### config.mk
export PLATFORM = ihp-sg13g2
export DESIGN_NAME = nibble_serial_adder_flat
export DESIGN_NICKNAME = d
export VERILOG_FILES = /design/src/rtl/nibble_serial_adder_if.sv /design/src/rtl/nibble_serial_adder.sv /design/src/flat_wrapper.sv
export SDC_FILE = /design/constraint.sdc
export NUM_CORES = 1
export LEC_CHECK = 0
export BUFFER_PORTS_ARGS = -buffer_cell sg13g2_buf_4
export CORE_ASPECT_RATIO = 1.1
export CORE_MARGIN = 25
export CORE_UTILIZATION = 50
export DETAILED_ROUTE_END_ITERATION = 7
export GPL_ROUTABILITY_DRIVEN = 0
export PLACE_DENSITY = 0.82
export SYNTH_ARGS = -nofsm -noshare
export SYNTH_HDL_FRONTEND = slang
export SYNTH_SLANG_ARGS = --single-unit
### constraint.sdc
create_clock -name clk -period 1.5 [get_ports clk]
set_clock_uncertainty 0.05 [all_clocks]
set_input_delay 0.225 -clock clk [delete_from_list [all_inputs] [get_ports clk]]
set_output_delay 0.225 -clock clk [all_outputs]
set_load 0.05 [all_outputs]
### src/rtl/nibble_serial_adder_if.sv
// Operand/result handshake bundle for nibble_serial_adder.
// The sub signal exists only when NIBBLE_SERIAL_ADDER_SUB_EN is defined.
interface nibble_serial_adder_if #(
  parameter int WIDTH = 16
);
  logic             in_valid;
  logic             in_ready;
  logic [WIDTH-1:0] a;
  logic [WIDTH-1:0] b;
  logic             carry_in;
`ifdef NIBBLE_SERIAL_ADDER_SUB_EN
  logic             sub;
`endif
  logic             out_valid;
  logic             out_ready;
  logic [WIDTH-1:0] sum;
  logic             carry_out;
  logic             overflow;

  // Both sides use valid/ready: a transfer happens on a rising edge where
  // valid and ready are both high. Valid never depends on ready.
  modport master (
`ifdef NIBBLE_SERIAL_ADDER_SUB_EN
    output sub,
`endif
    output in_valid, a, b, carry_in, out_ready,
    input  in_ready, out_valid, sum, carry_out, overflow
  );

  modport slave (
`ifdef NIBBLE_SERIAL_ADDER_SUB_EN
    input  sub,
`endif
    input  in_valid, a, b, carry_in, out_ready,
    output in_ready, out_valid, sum, carry_out, overflow
  );
endinterface

### src/rtl/nibble_serial_adder.sv
// Multi-cycle WIDTH-bit adder: one 4-bit chunk per clock, LSB chunk first.
// Optional subtract mode is enabled by defining NIBBLE_SERIAL_ADDER_SUB_EN.
module nibble_serial_adder #(
  parameter int WIDTH = 16
) (
  input  logic                    clk,
  input  logic                    rst_n,
  nibble_serial_adder_if.slave    bus,
  output logic [1:0]              debug_state
);
  localparam int NCHUNK = WIDTH / 4;
  localparam int IW     = (NCHUNK > 1) ? $clog2(NCHUNK) : 1;

  typedef enum logic [1:0] {
    IDLE = 2'd0,
    ADD  = 2'd1,
    DONE = 2'd2
  } state_t;

  state_t           state;
  state_t           state_next;
  logic [IW-1:0]    idx;
  logic [WIDTH-1:0] a_reg;
  logic [WIDTH-1:0] b_reg;
  logic [WIDTH-1:0] partial;
  logic             carry_reg;
  logic [WIDTH-1:0] sum_reg;
  logic             carry_out_reg;
  logic             overflow_reg;

  logic [3:0]       a_chunk;
  logic [3:0]       b_chunk;
  logic [3:0]       chunk_sum;
  logic             chunk_carry;
  logic [3:0]       low3;
  logic             msb_carry_in;
  logic [WIDTH-1:0] partial_next;
  logic             last_chunk;
  logic             sub_sel;

`ifdef NIBBLE_SERIAL_ADDER_SUB_EN
  assign sub_sel = bus.sub;
`else
  assign sub_sel = 1'b0;
`endif

  // One 4-bit ripple slice; low3 recovers the carry into the slice's top bit
  // so overflow can be formed on the final chunk.
  always_comb begin
    a_chunk                        = a_reg[{idx, 2'b00} +: 4];
    b_chunk                        = b_reg[{idx, 2'b00} +: 4];
    {chunk_carry, chunk_sum}       = {1'b0, a_chunk} + {1'b0, b_chunk} + {4'b0000, carry_reg};
    low3                           = {1'b0, a_chunk[2:0]} + {1'b0, b_chunk[2:0]} + {3'b000, carry_reg};
    msb_carry_in                   = low3[3];
    partial_next                   = partial;
    partial_next[{idx, 2'b00} +: 4] = chunk_sum;
    last_chunk                     = (idx == IW'(NCHUNK - 1));
  end

  always_comb begin
    state_next    = state;
    bus.in_ready  = 1'b0;
    bus.out_valid = 1'b0;
    case (state)
      IDLE: begin
        bus.in_ready = 1'b1;
        if (bus.in_valid) state_next = ADD;
      end
      ADD: begin
        if (last_chunk) state_next = DONE;
      end
      DONE: begin
        bus.out_valid = 1'b1;
        if (bus.out_ready) state_next = IDLE;
      end
      default: state_next = IDLE;
    endcase
  end

  always_ff @(posedge clk or negedge rst_n) begin
    if (!rst_n) state <= IDLE;
    else        state <= state_next;
  end

  always_ff @(posedge clk or negedge rst_n) begin
    if (!rst_n) begin
      idx           <= '0;
      a_reg         <= '0;
      b_reg         <= '0;
      partial       <= '0;
      carry_reg     <= 1'b0;
      sum_reg       <= '0;
      carry_out_reg <= 1'b0;
      overflow_reg  <= 1'b0;
    end else begin
      case (state)
        IDLE: begin
          if (bus.in_valid) begin
            // Subtraction is a + ~b + 1, so invert b once at capture.
            a_reg     <= bus.a;
            b_reg     <= sub_sel ? ~bus.b : bus.b;
            carry_reg <= sub_sel ? 1'b1 : bus.carry_in;
            idx       <= '0;
            partial   <= '0;
          end
        end
        ADD: begin
          partial   <= partial_next;
          carry_reg <= chunk_carry;
          if (last_chunk) begin
            idx           <= '0;
            sum_reg       <= partial_next;
            carry_out_reg <= chunk_carry;
            overflow_reg  <= msb_carry_in ^ chunk_carry;
          end else begin
            idx <= idx + IW'(1);
          end
        end
        default: ;
      endcase
    end
  end

  assign bus.sum       = sum_reg;
  assign bus.carry_out = carry_out_reg;
  assign bus.overflow  = overflow_reg;
  assign debug_state   = state;
endmodule

### src/flat_wrapper.sv
// flat-port wrapper written by rule: the top's interface ports become plain ports
module nibble_serial_adder_flat 
#(
  parameter int WIDTH = 16
)
  (clk, rst_n, debug_state, bus_in_valid, bus_a, bus_b, bus_carry_in, bus_out_ready, bus_in_ready, bus_out_valid, bus_sum, bus_carry_out, bus_overflow);
  nibble_serial_adder_if #(.WIDTH(WIDTH)) bus_i ();
  input  logic clk;
  input  logic rst_n;
  output logic [1:0] debug_state;
  input wire logic [$bits(bus_i.in_valid)-1:0] bus_in_valid;
  input wire logic [$bits(bus_i.a)-1:0] bus_a;
  input wire logic [$bits(bus_i.b)-1:0] bus_b;
  input wire logic [$bits(bus_i.carry_in)-1:0] bus_carry_in;
  input wire logic [$bits(bus_i.out_ready)-1:0] bus_out_ready;
  output wire logic [$bits(bus_i.in_ready)-1:0] bus_in_ready;
  output wire logic [$bits(bus_i.out_valid)-1:0] bus_out_valid;
  output wire logic [$bits(bus_i.sum)-1:0] bus_sum;
  output wire logic [$bits(bus_i.carry_out)-1:0] bus_carry_out;
  output wire logic [$bits(bus_i.overflow)-1:0] bus_overflow;
  assign bus_i.in_valid = bus_in_valid;
  assign bus_i.a = bus_a;
  assign bus_i.b = bus_b;
  assign bus_i.carry_in = bus_carry_in;
  assign bus_i.out_ready = bus_out_ready;
  assign bus_in_ready = bus_i.in_ready;
  assign bus_out_valid = bus_i.out_valid;
  assign bus_sum = bus_i.sum;
  assign bus_carry_out = bus_i.carry_out;
  assign bus_overflow = bus_i.overflow;
  nibble_serial_adder #(.WIDTH(WIDTH)) u_core (.clk(clk), .rst_n(rst_n), .bus(bus_i), .debug_state(debug_state));
endmodule
### ihp-sg13g2_excerpts/config.mk
# From ihp-sg13g2/config.mk (excerpt)
# A value set with ?= is a default, which the design's own settings replace.
export DONT_USE_CELLS += \
sg13g2_lgcp_1 \
sg13g2_sighold \
sg13g2_slgcp_1 \
sg13g2_dfrbp_2
export IO_PLACER_V ?= Metal2
export IO_PLACER_H ?= Metal3
export MIN_ROUTING_LAYER    ?= Metal2
export MAX_ROUTING_LAYER    ?= Metal5
### ihp-sg13g2_excerpts/tech.lef
# From ihp-sg13g2/lef/sg13g2_tech.lef (excerpt)
LAYER Metal1
  TYPE ROUTING ;
  DIRECTION HORIZONTAL ;
  PITCH 0.42 ;
  WIDTH 0.16 ;
END Metal1
LAYER Metal2
  TYPE ROUTING ;
  DIRECTION VERTICAL ;
  PITCH 0.48 ;
  WIDTH 0.20 ;
END Metal2
LAYER Metal3
  TYPE ROUTING ;
  DIRECTION HORIZONTAL ;
  PITCH 0.42 ;
  WIDTH 0.20 ;
END Metal3
LAYER Metal4
  TYPE ROUTING ;
  DIRECTION VERTICAL ;
  PITCH 0.48 ;
  WIDTH 0.20 ;
END Metal4
LAYER Metal5
  TYPE ROUTING ;
  DIRECTION HORIZONTAL ;
  PITCH 0.42 ;
  WIDTH 0.20 ;
END Metal5
# From ihp-sg13g2/lef/sg13g2_stdcell.lef (excerpt)
SITE CoreSite
  CLASS CORE ;
  SIZE 0.48 BY 3.78 ;
END CoreSite
### ihp-sg13g2_excerpts/setRC.tcl
# From ihp-sg13g2/setRC.tcl (excerpt)
# Resistance in kohm and capacitance in pF, per um of wire. Final timing uses extracted values instead.
set_layer_rc -layer Metal2 -resistance 2.53519E-03 -capacitance 1.69121E-04
set_layer_rc -layer Metal3 -resistance 1.54329E-03 -capacitance 1.82832E-04
set_layer_rc -layer Metal4 -resistance 6.31424E-04 -capacitance 1.66454E-04
set_layer_rc -layer Metal5 -resistance 6.84051E-04 -capacitance 8.57431E-05
set_wire_rc -signal -resistance 2.07259E-03 -capacitance 1.73072E-04
set_wire_rc -clock -resistance 2.48603E-03 -capacitance 1.44812E-04
### ihp-sg13g2_excerpts/cells.lib
/* Parts of the Liberty data used for synthesis and timing (excerpt, values as in the source). It
   holds, for a selection of cell families, the type with the most instances after synthesis. Some
   cells of the worst setup path after synthesis are included. Delay tables are given for some arcs
   of that path, cut to the rows and columns near its slews and loads. Of an arc's conditions, only
   those that set its delay on the path are kept. The other tables are samples, cut to their first
   index points. Other cells, attributes and tables are omitted. */
/* ihp-sg13g2/lib/sg13g2_stdcell_typ_1p20V_25C.lib */
library (sg13g2_stdcell_typ_1p20V_25C) {
  delay_model : table_lookup;
  capacitive_load_unit (1,pf);
  leakage_power_unit : "1pW";
  time_unit : "1ns";
  voltage_unit : "1V";
  input_threshold_pct_fall : 50;
  input_threshold_pct_rise : 50;
  nom_temperature : 25;
  nom_voltage : 1.2;
  output_threshold_pct_fall : 50;
  output_threshold_pct_rise : 50;
  slew_lower_threshold_pct_fall : 20;
  slew_lower_threshold_pct_rise : 20;
  slew_upper_threshold_pct_fall : 80;
  slew_upper_threshold_pct_rise : 80;
  operating_conditions (sg13g2_stdcell_typ_1p20V_25C) {
    process : 1;
    temperature : 25;
    voltage : 1.2;
  }
  power_lut_template (POWER_7x7ds1) {
    variable_1 : input_transition_time;
    variable_2 : total_output_net_capacitance;
  }
  lu_table_template (TIMING_DELAY_7x7ds1) {
    variable_1 : input_net_transition;
    variable_2 : total_output_net_capacitance;
  }
  power_lut_template (passive_POWER_7x1ds1) {
    variable_1 : input_transition_time;
  }
  cell (sg13g2_and2_1) {
    area : 9.072;
    cell_leakage_power : 137.61;
    pin (X) {
      direction : "output";
      function : "(A*B)";
      max_capacitance : 0.3;
    }
    pin (A) {
      direction : "input";
      capacitance : 0.00254256;
      rise_capacitance : 0.00254437;
      fall_capacitance : 0.00254074;
    }
    pin (B) {
      direction : "input";
      capacitance : 0.00253612;
      rise_capacitance : 0.0025895;
      fall_capacitance : 0.00248274;
    }
  }
  cell (sg13g2_buf_1) {
    area : 7.2576;
    pin (X) {
      direction : "output";
      function : "A";
      max_capacitance : 0.3;
      timing () {
        related_pin : "A";
        timing_sense : positive_unate;
        timing_type : combinational;
        cell_fall (TIMING_DELAY_7x7ds1) {
          index_1 ("0.0966, 0.174, 0.3294, 0.6408");
          index_2 ("0.039, 0.0648, 0.108");
          values ( \
            "0.177085, 0.234525, 0.330515", \
            "0.198522, 0.256115, 0.352066", \
            "0.229552, 0.287209, 0.383192", \
            "0.27227, 0.32979, 0.425438" \
          );
        }
      }
    }
    pin (A) {
      direction : "input";
      capacitance : 0.00226339;
      rise_capacitance : 0.00229273;
      fall_capacitance : 0.00223405;
    }
  }
  cell (sg13g2_dfrbpq_1) {
    area : 48.9888;
    cell_leakage_power : 510.516;
    pin (Q) {
      direction : "output";
      function : "IQ";
      max_capacitance : 0.3;
      timing () {
        related_pin : "CLK";
        timing_sense : non_unate;
        timing_type : rising_edge;
        cell_fall (TIMING_DELAY_7x7ds1) {
          index_1 ("0.0186, 0.0966");
          index_2 ("0.039, 0.0648, 0.108");
          values ( \
            "0.243731, 0.300859, 0.396453", \
            "0.281603, 0.338701, 0.434144" \
          );
        }
      }
    }
    pin (CLK) {
      direction : "input";
      capacitance : 0.00276968;
      rise_capacitance : 0.00296935;
      fall_capacitance : 0.00253673;
      internal_power () {
        rise_power (passive_POWER_7x1ds1) {
          index_1 ("0.0186, 0.0966, 0.174");
          values ( \
            "0.0110468, 0.0106605, 0.0106869" \
          );
        }
      }
    }
    pin (D) {
      direction : "input";
      capacitance : 0.00141962;
      rise_capacitance : 0.00140953;
      fall_capacitance : 0.00142972;
    }
    pin (RESET_B) {
      direction : "input";
      capacitance : 0.00508666;
      rise_capacitance : 0.00509659;
      fall_capacitance : 0.00507838;
    }
    ff (IQ,IQN) {
      clear : "RESET_B'";
      clocked_on : "CLK";
      next_state : "D";
    }
  }
  cell (sg13g2_mux2_1) {
    area : 18.144;
    cell_leakage_power : 246.339;
    pin (X) {
      direction : "output";
      function : "(!S*A0)+(S*A1)";
      max_capacitance : 0.3;
      timing () {
        related_pin : "S";
        timing_sense : negative_unate;
        timing_type : combinational;
        when : "(A0 * !A1)";
        cell_rise (TIMING_DELAY_7x7ds1) {
          index_1 ("0.0966, 0.174, 0.3294");
          index_2 ("0.001, 0.0234, 0.039");
          values ( \
            "0.148863, 0.218209, 0.261906", \
            "0.169573, 0.238893, 0.282511", \
            "0.198968, 0.268352, 0.312032" \
          );
        }
      }
      internal_power () {
        related_pin : "S";
        rise_power (POWER_7x7ds1) {
          index_1 ("0.0186, 0.0966, 0.174");
          index_2 ("0.001, 0.0234");
          values ( \
            "0.00907677, 0.00945737", \
            "0.00898543, 0.00934673", \
            "0.00895423, 0.00924473" \
          );
        }
      }
    }
    pin (A0) {
      direction : "input";
      capacitance : 0.00278055;
      rise_capacitance : 0.00282301;
      fall_capacitance : 0.00273808;
    }
    pin (A1) {
      direction : "input";
      capacitance : 0.00288461;
      rise_capacitance : 0.0029269;
      fall_capacitance : 0.00284232;
    }
    pin (S) {
      direction : "input";
      capacitance : 0.00505031;
      rise_capacitance : 0.00509659;
      fall_capacitance : 0.00500403;
    }
  }
  cell (sg13g2_nand2_1) {
    area : 7.2576;
    pin (Y) {
      direction : "output";
      function : "!(A*B)";
      max_capacitance : 0.3;
      timing () {
        related_pin : "B";
        timing_sense : negative_unate;
        timing_type : combinational;
        cell_fall (TIMING_DELAY_7x7ds1) {
          index_1 ("0.3294, 0.6408");
          index_2 ("0.001, 0.0234");
          values ( \
            "0.0923331, 0.247586", \
            "0.116725, 0.327295" \
          );
        }
      }
    }
    pin (A) {
      direction : "input";
      capacitance : 0.00288593;
      rise_capacitance : 0.00292764;
      fall_capacitance : 0.00284422;
    }
    pin (B) {
      direction : "input";
      capacitance : 0.00297812;
      rise_capacitance : 0.00309603;
      fall_capacitance : 0.0028602;
    }
  }
  cell (sg13g2_nor2_1) {
    area : 7.2576;
    cell_leakage_power : 82.9235;
    pin (Y) {
      direction : "output";
      function : "!(A+B)";
      max_capacitance : 0.3;
      timing () {
        related_pin : "B";
        timing_sense : negative_unate;
        timing_type : combinational;
        cell_rise (TIMING_DELAY_7x7ds1) {
          index_1 ("0.0966, 0.174, 0.3294");
          index_2 ("0.039, 0.0648");
          values ( \
            "0.293381, 0.442158", \
            "0.327929, 0.476635", \
            "0.395804, 0.54924" \
          );
        }
      }
    }
    pin (A) {
      direction : "input";
      capacitance : 0.00304068;
      rise_capacitance : 0.00301218;
      fall_capacitance : 0.00306918;
    }
    pin (B) {
      direction : "input";
      capacitance : 0.00291906;
      rise_capacitance : 0.00299277;
      fall_capacitance : 0.00284534;
    }
  }
  cell (sg13g2_o21ai_1) {
    area : 9.072;
    cell_leakage_power : 126.64;
    pin (Y) {
      direction : "output";
      function : "!((A1+A2)*B1)";
      max_capacitance : 0.3;
    }
    pin (A1) {
      direction : "input";
      capacitance : 0.00337155;
      rise_capacitance : 0.00346418;
      fall_capacitance : 0.00327892;
    }
    pin (A2) {
      direction : "input";
      capacitance : 0.0033406;
      rise_capacitance : 0.00352754;
      fall_capacitance : 0.00315366;
    }
    pin (B1) {
      direction : "input";
      capacitance : 0.00320963;
      rise_capacitance : 0.00329962;
      fall_capacitance : 0.00311964;
    }
  }
}
The excerpt's cells in the synthesized netlist --
Cells by type:
- dfrbpq_1 | number 67, area 3282.2 um^2
- mux2_1 | number 45, area 816.5 um^2
- o21ai_1 | number 26, area 235.9 um^2
- nor2_1 | number 13, area 94.3 um^2
- and2_1 | number 12, area 108.9 um^2
- nand2_1 | number 12, area 87.1 um^2
- buf_1 | number 8, area 58.1 um^2
- types not in the excerpt (16) | number 62, area 917.7 um^2
- all cells | number 245, area 5600.7 um^2

Cell delays on the worst setup path before layout --
OpenSTA, ideal clock, no wires.
Start of the path: path type register to register, clock arrival at the launching flip-flop 0.0000 ns
Arcs:
- dfrbpq_1 | pins CLK to Q, transitions rise to fall, input slew 0.0000 ns, load 0.0679 pF, cell delay 0.2987 ns, arrival at the output 0.2987 ns
- nor2_1 | pins B to Y, transitions fall to rise, input slew 0.2112 ns, load 0.0531 pF, cell delay 0.4261 ns, arrival at the output 0.7247 ns
- nand2_1 | pins B to Y, transitions rise to fall, input slew 0.4540 ns, load 0.0199 pF, cell delay 0.2515 ns, arrival at the output 0.9762 ns
- buf_1 | pins A to X, transitions fall to fall, input slew 0.1795 ns, load 0.0500 pF, cell delay 0.2243 ns, arrival at the output 1.2005 ns
- mux2_1 | pins S to X, transitions fall to rise, input slew 0.1605 ns, load 0.0014 pF, cell delay 0.1672 ns, arrival at the output 1.3677 ns
At the end point: data arrival time 1.3677 ns, required time 1.3322 ns, setup slack -0.0355 ns

==> impl_metrics.csv <==
group,metric,value,unit
timing,rsz_0062_raised_after_global_routing,"true",
yosys,synth_top_cells_by_count,"67 x dfrbpq_1, 45 x mux2_1, 26 x o21ai_1",
clock_tree,clockRootBuffer,"buf_4",
floorplan,well_tap_count,0,
final_layout,area_delta_synth_final,26.3,%
routing,metal3RoutedLength,4.27,mm
critical_path,max_stage_delay,0.24,ns
timing,worst_slew_margin_rel,86.7,%
critical_path,path_max_fanout,4,
placed_design,place.detailed.instances,327,
final_layout,finish.cell_count_without_fillers,361,
yosys,synth.top_cells.by_area,"dfrbpq_1 59%, mux2_1 15%, mux4_1 5.4%",
clock_tree,cts-root-to-sink-buffers,2,
timing,min_period_over_period,96.9,%
routing,number_of_nets_with_antenna_violations_after_detailed_routing,0,
critical_path,critical_path.endpoint_type,"flip-flop",
timing,fmax,688,MHz
yosys,synth-warning-count,1,
global_routing,globalRoute.busiestLayer,"Metal2",
routing,routed_wire_length_per_instance,27.5,µm
yosys,synth_seq_area_share,58.6,%
placed_design,pre_cts_ws,0.0257,ns
clock_tree,insertion_delay,0.33,ns
timing,worst_slew_pin_slew,0.333,ns
timing,timing.final.max_slew_violations,0,
critical_path,cp.required,1.66,ns
critical_path,r2r_setup_slack,0.05,ns
final_layout,fill_cells,485,
global_routing,antenna_found_initial,0,
final_layout,final_net_count,387,
global_routing,grt.metal2_usage,15.1,%
routing,detail_route.wirelength,9.92,mm
yosys,syn-instance-count,245,
yosys,yosys.cell_count.top_type,"dfrbpq_1",
global_routing,grt_start_max_net_pins,17,
yosys,synth_top_area_cell,"dfrbpq_1",
final_layout,num_antenna_cells,0,
run_status,run_status,"complete, but fails checks",
yosys,synthDistinctLibCells,23,
global_routing,grtUsagemetal4,0,%
global_routing,gr-usage-metal3,9.08,%
critical_path,critical_path_arrival,1.61,ns
job,maxCapViolations,0,
routing,route.detailed.drc,0,
yosys,netlist_area,0.00560,mm²
floorplan,io-pin-count,59,
floorplan,die_w,151,µm
placed_design,numPortBuffers,58,
run_status,violated_checks,"max-fanout violations",
routing,routed-wl-metal4,183,µm
floorplan,rows,28,
timing,finalSetupViolations,0,
critical_path,crit_end,"u_core.bus.sum[15]$_DFFE_PN0P_",
timing,finalWorstSetupSlack,0.0465,ns
critical_path,critical-path-top-cell-by-count,"o21ai_1",
critical_path,worst_setup_path_start_kind,"flip-flop",
yosys,avgSynthCellArea,22.9,µm²
critical_path,critical_path.slowest_cell,"mux4_1",
clock_tree,clock_tree.htree_level_count,4,
routing,initialDrtViolationCount,81,
floorplan,die_y,161,µm
clock_tree,tritoncts.num_buffers,17,
timing,final.min_clock_period,1.45,ns
clock_tree,path_clk_slew,0.03,ns
yosys,dominantRegCellSynth,"dfrbpq_1",
global_routing,global_route.overflow_total,0,
yosys,synth_fp_nets,282,
floorplan,effective_utilization_at_floorplan,52.8,%
critical_path,worst-setup-path-type,"reg2reg",
yosys,ys_seq_elements,67,
routing,routed_via_density,5.98,
timing,fanout_violations,1,
routing,wirelength_metal2,5.45,mm
yosys,synth.top_cell.area_share,58.6,%
global_routing,first_pass_grt_wire_length,15.6,mm
critical_path,reg2reg_from,"u_core.idx[0]$_DFFE_PN0P_",
timing,timing.final.hold_violations,0,
final_layout,post_route_cells_drive_above_1_share,23.5,%
critical_path,worstPathCellList,"buf_8, mux4_1, o21ai_1, a221oi_1, or3_2, buf_1, and2_1, o21ai_1",
clock_tree,cts_tree,"done",
routing,total_number_of_vias,2157,
global_routing,grt_pass1_vias,2256,
critical_path,ff_to_ff_path_depth,8,
routing,drtPass1Iterations,6,
floorplan,core-area,0.0106,mm²
hold_path,min_path_type,"in2reg",
clock_tree,cts_sinks,67,
floorplan,die_area,0.0243,mm²
critical_path,crit_start,"u_core.idx[0]$_DFFE_PN0P_",
placed_design,detailed_place_hpwl,7.88,mm
global_routing,gr-usage-all-layers,5.90,%
critical_path,worstReg2RegEnd,"u_core.bus.sum[15]$_DFFE_PN0P_",
## cell families after synthesis
family | after synthesis | synth area share (%)
XOR/XNOR | 7 | 1.81
AO/OA/AOI/OAI | 48 | 8.45
AND/OR/NAND/NOR | 50 | 7.39
buffers and inverters | 20 | 3.73
multiplexers | 53 | 20.0
flip-flops | 67 | 58.6
## cells in the final DEF, fill, tap and decap left out, types with 4 or more instances in the layout
cell type / synthesis / final
dfrbpq_1: 67 / 66
buf_4: 3 / 59
mux2_1: 45 / 45
buf_1: 8 / 34
o21ai_1: 26 / 26
inv_1: 7 / 20
buf_8: 1 / 17
nand2_1: 12 / 12
and2_1: 12 / 12
nor2_1: 13 / 11
a22oi_1: 10 / 10
mux4_1: 8 / 8
a21oi_1: 7 / 7
xnor2_1: 5 / 5
buf_2: 0 / 5
a21o_1: 4 / 4
nand2b_1: 4 / 4
or2_1: 4 / 4
## worst max-delay path: cells and delay by family (launching register included)
kind            cells  cell delay [ns]
compound gates      3             0.39
flops               1             0.19
buf+inv             2             0.15
mux                 1             0.24
simple gates        2             0.29
## through the flow
step	utilization [%]	TNS, ns	hold WS [ns]	instance area [µm²]
after floorplan	-	0	0.220	5600
after global placement	61.8	0	0.233	6560
after detailed placement	61.8	0	0.237	6560
after CTS	66.1	0	0.0132	7020
after global routing	66.6	-0.104	0.00256	7080
final	66.6	0	0.0334	7080
## layer usage
| metal | vias up | part of all wire (%) |
|---|---|---|
| Metal1 | 1157 | - |
| Metal3 | 40 | 43 |
| Metal5 | - | 0.071 |
| Metal4 | 2 | 1.8 |
| Metal2 | 958 | 55 |
## layout make-up
class | count | area (µm²) | share of cell area [%]
Clock buffer | 17 | 392 | 5.54
Clock inverter | 13 | 70.8 | 1.00
Inverter | 7 | 38.1 | 0.538
Multi-Input combinational cell | 158 | 2120 | 29.9
Sequential cell | 67 | 3280 | 46.4
Timing Repair Buffer | 99 | 1170 | 16.6
## worst min-delay path by stage
stage | start | endpoint | slack (ns) | cells after the start
finish | bus_a[10] | u_core.a_reg[10]$_DFFE_PN0P_ | 0.03 | 2
global route | bus_a[2] | u_core.a_reg[2]$_DFFE_PN0P_ | 0.003 | 2
CTS | bus_a[7] | u_core.a_reg[7]$_DFFE_PN0P_ | 0.01 | 2
detailed placement | u_core.bus.sum[15]$_DFFE_PN0P_ | u_core.bus.sum[15]$_DFFE_PN0P_ | 0.24 | 2
global placement | u_core.bus.sum[13]$_DFFE_PN0P_ | u_core.bus.sum[13]$_DFFE_PN0P_ | 0.23 | 2
floorplan | u_core.partial[11]$_DFFE_PN0P_ | u_core.partial[11]$_DFFE_PN0P_ | 0.22 | 2
## timing repair
item | in CTS | in global routing
endpoints found under the setup margin | 0 | 24
setup buffers | 0 | 3
gates resized for setup | 0 | 5
hold buffers | 0 | 1
hold endpoints to repair | 0 | 1
Power is not shown: default switching activity piles up to over one toggle a cycle in this logic, so the estimate is an artifact.
